[src/rtl/nl2_new_dbank_scrub_req_q_pkg.sv]
// Shared nl2 scrub package: queue entry layout and queue depth legality limits.
package nl2_new_dbank_scrub_req_q_pkg;

    // Entries are stored at the widest supported geometry; narrower instances zero-extend.
    localparam int SCRUB_BNK_W_MAX  = 4;
    localparam int SCRUB_ADDR_W_MAX = 32;

    localparam int SCRUB_DEPTH_MIN = 2;
    localparam int SCRUB_DEPTH_MAX = 8;

    typedef struct packed {
        logic [SCRUB_BNK_W_MAX-1:0]  bnk;
        logic [SCRUB_ADDR_W_MAX-1:0] addr;
    } scrub_entry_t;

    function automatic bit scrub_depth_legal(input int depth);
        return (depth == 2) || (depth == 4) || (depth == 8);
    endfunction

endpackage

[src/rtl/nl2_sat_cnt.sv]
// Saturating up-counter with a synchronous clear that overrides the increment.
module nl2_sat_cnt #(
    parameter int W = 8
) (
    input  logic         clk,
    input  logic         rst_a,
    input  logic         clr_i,
    input  logic         inc_i,
    output logic [W-1:0] cnt_o
);

    logic [W-1:0] cnt_q;
    logic [W-1:0] cnt_d;

    always_comb begin
        cnt_d = cnt_q;
        if (clr_i) begin
            cnt_d = '0;
        end else if (inc_i && (cnt_q != {W{1'b1}})) begin
            cnt_d = cnt_q + 1'b1;
        end
    end

    always_ff @(posedge clk or posedge rst_a) begin
        if (rst_a) begin
            cnt_q <= '0;
        end else begin
            cnt_q <= cnt_d;
        end
    end

    assign cnt_o = cnt_q;

endmodule

[src/rtl/nl2_new_dbank_scrub_req_q.sv]
// Deduplicating FIFO of correctable-ECC scrub requests between the dbank read
// path and the scrub controller; full-queue drops are tallied in ovf_cnt.
`ifndef nl2_SRAM_BLOCK_ADDR_SIZE
`define nl2_SRAM_BLOCK_ADDR_SIZE 12
`endif

module nl2_new_dbank_scrub_req_q
    import nl2_new_dbank_scrub_req_q_pkg::*;
#(
    parameter int N_SRAM          = 4,
    parameter int BLOCK_ADDR_SIZE = `nl2_SRAM_BLOCK_ADDR_SIZE,
    parameter int DEPTH           = 4,
    parameter int OVF_CNT_W       = 8
) (
    input  logic                       clk,
    input  logic                       rst_a,
    input  logic                       ecc_sb_err,
    input  logic [N_SRAM-1:0]          ecc_err_bnk,
    input  logic [BLOCK_ADDR_SIZE-1:0] ecc_err_addr,
    output logic                       req_scrub,
    input  logic                       req_ack,
    output logic [N_SRAM-1:0]          req_bnk,
    output logic [BLOCK_ADDR_SIZE-1:0] req_addr,
    output logic [$clog2(DEPTH):0]     q_level,
    output logic                       q_full,
    output logic [OVF_CNT_W-1:0]       ovf_cnt,
    input  logic                       ovf_clr
);

    localparam int PW = $clog2(DEPTH) + 1;
    localparam int IW = PW - 1;

    scrub_entry_t         mem_q [DEPTH];
    logic [DEPTH-1:0]     valid_q;
    logic [PW-1:0]        wptr_q;
    logic [PW-1:0]        rptr_q;

    scrub_entry_t         rpt_entry;
    scrub_entry_t         head;
    logic [DEPTH-1:0]     hit;
    logic                 rpt_valid;
    logic                 rpt_dup;
    logic                 pop;
    logic                 push;
    logic                 drop;
    logic [IW-1:0]        wr_idx;
    logic [IW-1:0]        rd_idx;

    assign rpt_valid = ecc_sb_err && (|ecc_err_bnk);

    always_comb begin
        rpt_entry      = '0;
        rpt_entry.bnk  = SCRUB_BNK_W_MAX'(ecc_err_bnk);
        rpt_entry.addr = SCRUB_ADDR_W_MAX'(ecc_err_addr);
    end

    // The head still counts as present in the cycle it is popped, so a
    // repeat report of the entry being acked is absorbed rather than requeued.
    generate
        for (genvar gi = 0; gi < DEPTH; gi++) begin : g_dup
            assign hit[gi] = valid_q[gi] && (mem_q[gi] == rpt_entry);
        end
    endgenerate

    assign rpt_dup = |hit;

    assign wr_idx = wptr_q[IW-1:0];
    assign rd_idx = rptr_q[IW-1:0];

    assign q_level   = wptr_q - rptr_q;
    assign q_full    = (q_level == PW'(DEPTH));
    assign req_scrub = (q_level != '0);

    assign pop  = req_scrub && req_ack;
    assign push = rpt_valid && !rpt_dup && (!q_full || pop);
    assign drop = rpt_valid && !rpt_dup && q_full && !pop;

    always_ff @(posedge clk or posedge rst_a) begin
        if (rst_a) begin
            wptr_q  <= '0;
            rptr_q  <= '0;
            valid_q <= '0;
            for (int i = 0; i < DEPTH; i++) begin
                mem_q[i] <= '0;
            end
        end else begin
            if (pop) begin
                rptr_q          <= rptr_q + 1'b1;
                valid_q[rd_idx] <= 1'b0;
            end
            // On a full push+pop the write slot is the head slot; the set wins.
            if (push) begin
                wptr_q          <= wptr_q + 1'b1;
                valid_q[wr_idx] <= 1'b1;
                mem_q[wr_idx]   <= rpt_entry;
            end
        end
    end

    assign head     = mem_q[rd_idx];
    assign req_bnk  = req_scrub ? head.bnk[N_SRAM-1:0] : '0;
    assign req_addr = req_scrub ? head.addr[BLOCK_ADDR_SIZE-1:0] : '0;

    nl2_sat_cnt #(
        .W (OVF_CNT_W)
    ) u_ovf_cnt (
        .clk   (clk),
        .rst_a (rst_a),
        .clr_i (ovf_clr),
        .inc_i (drop),
        .cnt_o (ovf_cnt)
    );

endmodule

[config.mk]
export PLATFORM = asap7
export DESIGN_NAME = nl2_new_dbank_scrub_req_q
export DESIGN_NICKNAME = d
export VERILOG_FILES = /design/src/rtl/nl2_new_dbank_scrub_req_q_pkg.sv /design/src/rtl/nl2_sat_cnt.sv /design/src/rtl/nl2_new_dbank_scrub_req_q.sv
export SDC_FILE = /design/constraint.sdc
export NUM_CORES = 1
export LEC_CHECK = 0
export BUFFER_PORTS_ARGS = -buffer_cell BUFx2_ASAP7_75t_R
export CAP_MARGIN = 30
export CORE_ASPECT_RATIO = 1.4
export CORE_UTILIZATION = 28
export CORNER = BC
export CTS_CLUSTER_SIZE = 20
export DETAILED_ROUTE_END_ITERATION = 16
export PLACE_DENSITY = 0.56
export SETUP_SLACK_MARGIN = 40.0
export SLEW_MARGIN = 20
export SYNTH_ARGS = -nofsm -noshare
export SYNTH_HDL_FRONTEND = slang
export SYNTH_HIERARCHICAL = 1
export SYNTH_MINIMUM_KEEP_SIZE = 0
export SYNTH_SLANG_ARGS = --single-unit
[constraint.sdc]
# times in ps, capacitances in fF
create_clock -name clk -period 390 [get_ports clk]
set_input_delay 58.5 -clock clk [delete_from_list [all_inputs] [get_ports clk]]
set_output_delay 58.5 -clock clk [all_outputs]
set_load 3 [all_outputs]
After elaboration in Yosys (flattened, before gate mapping) --
Index checks and enable logic that the tools add are counted.
Cells by class: $add $sub $neg 4, order comparisons 7, equality and inequality tests 6, multiplexer cells 16, bitwise gates (word level) 5, reductions and logical operators 22
Operators by type and width (number):
- $bwmux 144 | 1
- $eq 36x36->1 | 4
- $mux 36 | 3
- $bmux 36 s2 | 1
- $demux 36 s2 | 1
- $mux 8 | 2
- $logic_and 1x1->1 | 14
- $mux 12 | 1
- $mux 4 | 3
- $add 8x1->8 const B | 1
- $ne 8x8->1 const B | 1
- $reduce_or 4->1 | 2
- $add 3x1->3 const B | 2
- $ge 3x3->1 const B | 2
- $lt 2x3->1 const B | 2
- $not 2->3 | 2
- $and 4x4->4 | 1
- $demux 1 s2 | 2
- $ge 2x1->1 const B | 2
- $not 4->4 | 1
- $or 4x4->4 | 1
- $eq 3x3->1 const B | 1
- $logic_not 1->1 | 3
- $lt 3x1->1 const B | 1
- 5 further kinds | 6
Word-level totals: bits in registers 162, output and inout bits 29

Logic depth before layout (Yosys ltp) --
Gate-level depths: netlist (run 1).
word-level depth 10, depth in mapped cells 14, depth with buffers taken out 11

By module --
The synthesis (run 1) kept the hierarchy.
By module, submodules not included:
- nl2_new_dbank_scrub_req_q | instances 1, cells an instance 523, area each 73.308 µm², sequential area each 28.052 µm²
- nl2_sat_cnt | instances 1, cells an instance 46, area each 6.255 µm², sequential area each 3.033 µm²

Worst setup path before layout (run 1) --
No wires, ideal clock.
kind register to output, from register wptr_q[0], to output req_addr[0], data arrival time 297.5 ps, setup slack 34.0 ps, cell stages (with the launch flop) 12, path buffers 4, cell sequence DFFASRHQNx1 > BUFx2 > BUFx2 > AND2x2 > FAx1 > XNOR2x2 > XNOR2x2 > INVx1 > OR2x2 > BUFx2 > BUFx2 > OA21x2
On the way: longest elaborated chain between the ends 3
Ends and longest elaborated chain:
- start, declared | line nl2_new_dbank_scrub_req_q.sv:35 | logic [PW-1:0] wptr_q;
- start signal, assigned | line nl2_new_dbank_scrub_req_q.sv:93 | wptr_q <= wptr_q + 1'b1;
- $sub 3x3->3 | line nl2_new_dbank_scrub_req_q.sv:70 | assign q_level = wptr_q - rptr_q;
- net q_level[2] | line nl2_new_dbank_scrub_req_q.sv:24 | output logic [$clog2(DEPTH):0] q_level,
- $reduce_bool 3->1 | line nl2_new_dbank_scrub_req_q.sv:72 | assign req_scrub = (q_level != '0);
- net req_scrub | line nl2_new_dbank_scrub_req_q.sv:20 | output logic req_scrub,
- $mux 12 | line nl2_new_dbank_scrub_req_q.sv:102 | assign req_addr = req_scrub ? head.addr[BLOCK_ADDR_SIZE-1:0] : '0;
- end, declared | line nl2_new_dbank_scrub_req_q.sv:23 | output logic [BLOCK_ADDR_SIZE-1:0] req_addr,
The timed path passes the listed nets, and every way through them passes these cells.

Final worst setup path (run 1) --
from register rptr_q[1], to output req_addr[10]
On the way: longest elaborated chain between the ends 5, elaborated cells between the ends (all ways) 7
Ends and longest elaborated chain:
- start, declared | line nl2_new_dbank_scrub_req_q.sv:36 | logic [PW-1:0] rptr_q;
- start signal, assigned | line nl2_new_dbank_scrub_req_q.sv:88 | rptr_q <= rptr_q + 1'b1;
- parallel branches: the longest is 4 deep, another holds $sub 3x3->3
- $mux 12 * | line nl2_new_dbank_scrub_req_q.sv:102
Mark *: on every way between the ends. The select of a mux whose other input is x is not followed.

==> results of run 1 <==
## worst min-delay path by stage
stage	endpoint	slack [ps]	cells past startpoint
final	u_ovf_cnt/cnt_o[7]$_DFFE_PP0P_	14	2
after global routing	u_ovf_cnt/cnt_o[7]$_DFFE_PP0P_	11	2
after CTS	u_ovf_cnt/cnt_o[7]$_DFFE_PP0P_	11	2
after detailed placement	valid_q[3]$_DFF_PP0_	42	1
after global placement	valid_q[3]$_DFF_PP0_	41	1
after floorplan	valid_q[3]$_DFF_PP0_	38	1
## flip-flops by register name, indices dropped and copies added, names as in the netlist
signal / cells
mem_q: 64
u_ovf_cnt/cnt_o: 8
valid_q: 4
rptr_q: 3
wptr_q: 3
## logic make-up after synthesis
family,after synthesis
compound gates,157
flops,82
simple gates,159
buf+inv,124
other cells,2
fa+ha+maj,1
xor+xnor,44
## timing repair
action                     CTS  global route
pin swaps                    0             0
hold buffers                 0             0
resized for setup            1             1
setup endpoints to repair   16             9
## power by group
part	internal, mW	switching (mW)
clock network	0.132	0.114
registers	0.527	0.171
logic	0.752	0.693
## cell usage in the layout, fill, tap and decap left out, types with 3 or more instances in the layout
| master | n |
|---|---|
| XNOR2x2 | 9 |
| AOI21x1 | 3 |
| AND5x1 | 5 |
| NOR2x1 | 3 |
| BUFx3 | 10 |
| XOR2x2 | 35 |
| AND3x1 | 6 |
| OAI21x1 | 3 |
| NAND2x1 | 74 |
| INVx1 | 72 |
| OR4x1 | 40 |
| AOI22x1 | 10 |
| OA21x2 | 87 |
| AND4x1 | 12 |
| BUFx2 | 49 |
| OA22x2 | 6 |
| OA211x2 | 37 |
| AO21x1 | 5 |
| BUFx12 | 3 |
| TIEHIx1 | 82 |
| BUFx4 | 9 |
| AND2x2 | 4 |
| OR3x1 | 5 |
| DFFASRHQNx1 | 82 |
## layout make-up
cell class | count | share of cell area
inverter | 73 | 0.0357
tap | 146 | 0.0474
clock inverter | 2 | 0.00179
tie | 82 | 0.0399
timing repair buffer | 62 | 0.0563
sequential | 82 | 0.346
clock buffer | 14 | 0.0219
multi-input combinational | 361 | 0.451
## worst register-to-register path, stage delays in order (launching register included)
cell and delay [ps]:
DFFASRHQNx1 49, INVx1 18, FAx1 23, XNOR2x2 28, XNOR2x2 24, NOR3x1 19
OR3x1 25, OR4x1 46, BUFx6f 28, NAND2x1 36, OA21x2 18
## routing by layer
metal / routed length (um) / vias to the layer above / GRT usage / part of all wire
M1: - / 2066 / - / -
M3: 1080 / 260 / 0.152 / 0.54
M6: 0 / 0 / 0 / 0
M7: 0 / - / 0 / 0
M2: 734 / 3270 / 0.146 / 0.37
M5: 60 / 0 / 0.0228 / 0.030
M4: 126 / 48 / 0.0131 / 0.063
==> summary.md, run 1 <==
The flow ran to the end, and the final reports show no timing, DRC or antenna violations. Total power for the finished layout comes to 2.39 mW. Dividing the detail-routed wire length by the instance count gives 2.44 um.

The post-route core utilization was 0.321; the worst voltage drop across the vdd grid was 5.38 mV. The origin of the worst setup path is rptr_q[1]$_DFFE_PP0P_. The count of buffering cells on the critical path with inverters included was 3. TritonCTS built the clock tree.

The floorplan row count came out at 73. The count of synthesis-stage warnings from yosys is 33, and the estimated wirelength of the detail-placed design is 1470 um. The setup slack of the critical path after layout was 54.7 ps. Fill cells in the final layout number 1340. For this run, the top clock speed supported by timing is 2980 MHz. Startpoint class of the critical path: a register.

The detailed router finished its first iteration with 95 violations. The logs give 36 for the count of unique library cells instantiated by Yosys and 0.0691 for the overall track demand over capacity in global routing. The global-route wire length before repair came out at 2970 um.

The async set-reset flop share out of synthesis is 1.00. The type of element capturing the critical path is a primary output. The share of post-route cells with drive strength above 1 came out at 0.396. Buffers added to address setup during post-CTS repair amount to 0.

Share of the synthesized area in the top cell type: 0.391. The worst slew margin relative to its limit was 0.539; the maximum fanout encountered on the critical timing path was 20. Initial core utilization: 0.284.

The analysis attributes to cell leakage a power of 46.5 nW. The family with the most delay on the worst path is XOR/XNOR gates. Final hold analysis gives a worst-case slack of 13.7 ps.

The synthesized design spends more area on one cell type than any other, namely DFFASRHQNx1. For the cell area reported after detailed placement, the log shows 87.6 um^2. The power density over the cells is 26600 nW/um^2. For the final max-slew violation count, the log shows 0. In this run the critical register-to-register path is launched from rptr_q[1]$_DFFE_PP0P_.

Counting flops and latches in the post-synthesis netlist gives 82. The via total after detailed routing was 5644; the number of design rule violations left after detail routing was 0. Subtracting the final worst setup slack from the clock period gives 335 ps. In this run the standard cell core region covers 280 um^2. Worst hold path startpoint: ovf_clr. Setup total negative slack on the finished layout was measured at 0 ps. In this run the remaining antenna-violating nets after routing total 0.

The mean area per synthesized cell is 0.140 um^2, and the footprint of the flip-flops and latches is 31.1 um^2. The tools report the insertion delay of the later-clocked pin in the worst-skew pair as 50 ps. Walking the worst path, the cells encountered are INVx1 > FAx1 > XNOR2x2 > XNOR2x2 > INVx1 > OR2x6 > OA21x2 > BUFx2. The run gives 2 as the maximum number of buffers from clock root to sink. Among all stages on the critical path, the largest delay is contributed by DFFASRHQNx1. The worst slack after detailed placement is 51.0 ps, and the data required time of the worst path is 332 ps.

The adder and majority gate portion of the synthesized area came out at 0.00257. After synthesis, the largest family of logic cells by area is compound AO/OA/AOI/OAI gates. Yosys attributes the largest share of cell area to DFFASRHQNx1, OA21x2, NAND2x1. Entering global routing, the biggest net connects 44 pins. The run gives 0 as the number of failing hold endpoints at the final stage. The tightest min-delay check is of the primary input to register type. The floorplan step defined a die boundary enclosing 357 um^2. The finished layout holds 822 standard cells, fillers aside. Measured along the y axis, the die boundary spans 21.9 um. Setup violations remaining at the end of the flow were counted as 0. Endpoint of the worst register-to-register path: mem_q[42]$_DFFE_PP0P_. In this design, the stage delay of the slowest critical-path cell is 49 ps. In this run the count of I/O pins placed on the die edge is 50.

The width of the die works out to 16.2 um. The synthesized-area fraction occupied by and/or/nand/nor cells works out to 0.195. The fraction of the mapped netlist area in compound gates is 0.222, and the maximum clock skew at final layout is 3.71 ps. The clock slew seen by the registers of the worst setup and hold paths is 18 ps. The clock tree root buffer cell was BUFx4.

Relative to the synthesized area, the layout overhead comes to 12.9%. The type of the setup path with the least slack is register to primary output. The setup check on the worst reg-to-reg path leaves a slack of 63 ps. The critical path depth is 8, and the final global-route overflow total is 0. The via density per instance came out at 6.87.

Setup repair after global routing left no endpoint under its margin. The clock tree synthesis step divided the H-tree into 3 levels. The transition time at the pin with the least slew margin was 147 ps; the post-route cell area was 89.8 um^2. The ratio of final minimum period to clock period came out at 0.860. The via count of the first global-routing pass is 4926. The most critical setup path has its endpoint at req_addr[10]. After synthesis, the most frequently instantiated cells are OA21x2, DFFASRHQNx1, NAND2x1. Yosys instantiated no cell more often than OA21x2. For the number of buffers created by CTS, the log shows 9. The number of port buffers was 49. The predominant post-synthesis flop cell is DFFASRHQNx1. The sequential share of the synthesized area is 0.391, and the detailed-router iteration count before antenna repair is 4. The logs give 569 for the gate count of the mapped netlist and 2010 um for the aggregate routed wire length. The mapped cell area was 79.6 um^2.

For the worst flop-to-flop path, the logic depth is 10. The xor/xnor share of the synthesized area was 0.0887. CTS saw 82 sinks. After detailed placement, the design holds a cell count of 806. The logs give 0.552 for the weighted congestion at the end of routability-driven global placement and 693 for the net count reported at finish.

The number of maximum-capacitance constraint violations came out at 0. In the final layout, the multi-input gates occupy 40.5 um^2. 0 antenna diodes ended up in the layout. STA puts the critical path data arrival time at 277 ps.
Note: power is estimated with default switching activity, not from simulation.
==> run 2: changes to the inputs <==
--- a/config.mk
+++ b/config.mk
@@ -13,7 +13,7 @@
 export CTS_CLUSTER_SIZE = 20
 export DETAILED_ROUTE_END_ITERATION = 16
 export PLACE_DENSITY = 0.56
-export SETUP_SLACK_MARGIN = 40.0
+export RECOVER_POWER = 100
 export SLEW_MARGIN = 20
 export SYNTH_ARGS = -nofsm -noshare
 export SYNTH_HDL_FRONTEND = slang
==> summary.md, run 2 (same netlist as run 1, synthesis figures left out) <==
The run finished with clean final reports. The width of the die was 16.2 um; the via density per instance was 6.88. The worst setup path is launched from a register.

STA classifies the critical path endpoint as a primary output. Leaving out fill and tap cells, the most frequent cells in the layout are OA21x2, DFFASRHQNx1, TIEHIx1, NAND2x1, INVx1. After clock tree synthesis, the flow added hold-fix buffers numbering 0. Relative to the synthesized area, the layout overhead comes to 11.3%.

The H-tree was split into 3 levels. For this design, the sink count on the clock tree is 82. The routed length per instance is 2.44 um, and the number of maximum-capacitance constraint violations is 0.

The tree is rooted in a BUFx4. The share of post-route cells with drive strength above 1 works out to 0.389. The setup violation total in the final timing report was 0; the minimum clock period was 350 ps. The run gives 0.284 as the initial core utilization.

The logs give 0.547 for the weighted congestion at the end of routability-driven global placement and 5068 for the via count of the first global-routing pass. The run gives 5.53 mV as the worst voltage drop across the vdd grid. The tools report the overall track demand over capacity in global routing as 0.0680. The net count reported at finish came out at 691.

The total overflow left after global routing is 0. The insertion delay of the later-clocked pin in the worst-skew pair was 49 ps. The type of the setup path with the least slack is register to primary output. OpenSTA, run right after detailed placement, puts the worst setup slack at 66.4 ps. The aggregate negative setup slack came out at 0 ps. The detailed-router iteration count before antenna repair is 4. The total area of multi-input combinational cells was 40.1 um^2. In the routed design, unresolved DRC markers number 0. Estimated wirelength of the detail-placed design: 1440 um. The power density over the cells is 26300 nW/um^2, and the setup slack of the critical path after layout is 39.5 ps.

The logs give 31.1 um^2 for the footprint of the flip-flops and latches and 804 for the number of cells after detailed placement. Post-CTS repair changed the size of 0 cells. The register with the most flip-flops in the layout has 64 of them. Based on the critical path, the design can be clocked at up to 2850 MHz. Static power due to leakage: 45.1 nW. Clock-pin slew was measured on the worst setup and hold paths at 18 ps. 0 antenna diodes ended up in the layout. The number of buffers created by CTS is 9, and the maximum fanout encountered on the critical timing path is 38. The post-route core utilization was 0.316. The first routing iteration left 138 violations.

No sink is reached through more buffers than the 2 on the longest clock path. Across all layers, the routed design uses 5638 vias. Pin count of the biggest net entering global routing: 69. The number of failing hold endpoints at the final stage was 0. Data arrival time of the worst path: 292 ps.

Setup repair after global routing left no endpoint under its margin. The global-route wire length before repair was 2990 um. Ratio of final minimum period to clock period: 0.899. The worst slew margin relative to its limit is 0.277, and the die height is 21.9 um. Number of port buffers: 49. The layout has 1392 filler cells. The run gives 332 ps as the data required time of the worst path.

The aggregate routed wire length is 2000 um, and the area inside the core boundary is 280 um^2. The tightest min-delay check is of the primary input to register type. The final max-slew violation count is 0, and the I/O pin count is 50.

The floorplan step defined a die boundary enclosing 357 um^2. At the pin with the least slew margin, the transition time is 231 ps. TritonCTS built the clock tree. The logs give 819 for the number of non-filler instances in the completed layout and 73 for the floorplan row count.

On the final layout, the worst clock skew is 4.09 ps. Buffers added to address setup during post-CTS repair amount to 0. The tools report the antenna violation net count after detailed routing as 0. The library cell used most frequently in the layout, excluding fill and tap cells, is OA21x2. The register with the most flip-flops in the final layout is mem_q.
## run 2: cell count changes in the layout (fill, tap and decap cells not counted), moves of 2 or more
| cell | before | now |
|---|---|---|
| NOR3x1 | 2 | 4 |
| OR2x6 | 2 | 0 |
| BUFx12 | 3 | 1 |
| BUFx2 | 49 | 56 |
| BUFx3 | 10 | 4 |
| NOR3x2 | 2 | 0 |
## run 2: metal layers
layer	part of all wire	vias to the layer above	routed length [um]	track usage
M1	-	2063	-	-
M5	0.033	0	65	0.0225
M7	0	-	0	0
M2	0.38	3285	760	0.151
M4	0.056	53	111	0.0101
M3	0.53	237	1060	0.146
M6	0	0	0	0
## run 2: critical path, cell delays in order, from the launching register on
cell and delay (ps):
DFFASRHQNx1 43, BUFx2 50, XNOR2x2 40, NAND2x1 17, OR2x2 40, OA21x2 25, BUFx2 17
## run 2: worst paths after layout
check | start | to | slack, ps | depth (start not counted)
hold reg to reg | u_ovf_cnt/cnt_o[7]$_DFFE_PP0P_ | u_ovf_cnt/cnt_o[7]$_DFFE_PP0P_ | 43 | 1
min in group asynchronous | rst_a | u_ovf_cnt/cnt_o[2]$_DFFE_PP0P_ | 19 | 2
hold / removal | ovf_clr | u_ovf_cnt/cnt_o[7]$_DFFE_PP0P_ | 14 | 2
max in group asynchronous | rst_a | mem_q[118]$_DFFE_PP0P_ | 199 | 3
setup / recovery | wptr_q[0]$_DFFE_PP0P_ | req_addr[1] | 40 | 6
setup reg to reg | wptr_q[0]$_DFFE_PP0P_ | mem_q[39]$_DFFE_PP0P_ | 48 | 9
## run 2: metrics by stage
step | power (mW) | hold WS (ps) | cell area, um^2
final | 2.33 | 13.9 | 88.5
after global routing | 2.41 | 10.1 | 88.5
after CTS | 2.35 | 11.6 | 89.1
after detailed placement | 2.14 | 42.8 | 87.3
after global placement | 2.13 | 41.7 | 87.3
after floorplan | 1.88 | 37.9 | 83.1
## run 2: layout make-up
class,count,share of cell area
Multi-Input combinational cell,361,0.453
Sequential cell,82,0.351
Timing Repair Buffer,60,0.0509
Tap cell,146,0.0481
Tie cell,82,0.0405
Inverter,73,0.0361
Clock buffer,14,0.0198
Clock inverter,1,0.000823
## run 2: where the power goes
| group | switching, mW | internal, mW | total, mW | leakage, nW |
|---|---|---|---|---|
| Sequential | 0.170 | 0.528 | 0.698 | 9.90 |
| Clock | 0.109 | 0.111 | 0.220 | 1.46 |
| Combinational | 0.672 | 0.737 | 1.41 | 33.7 |
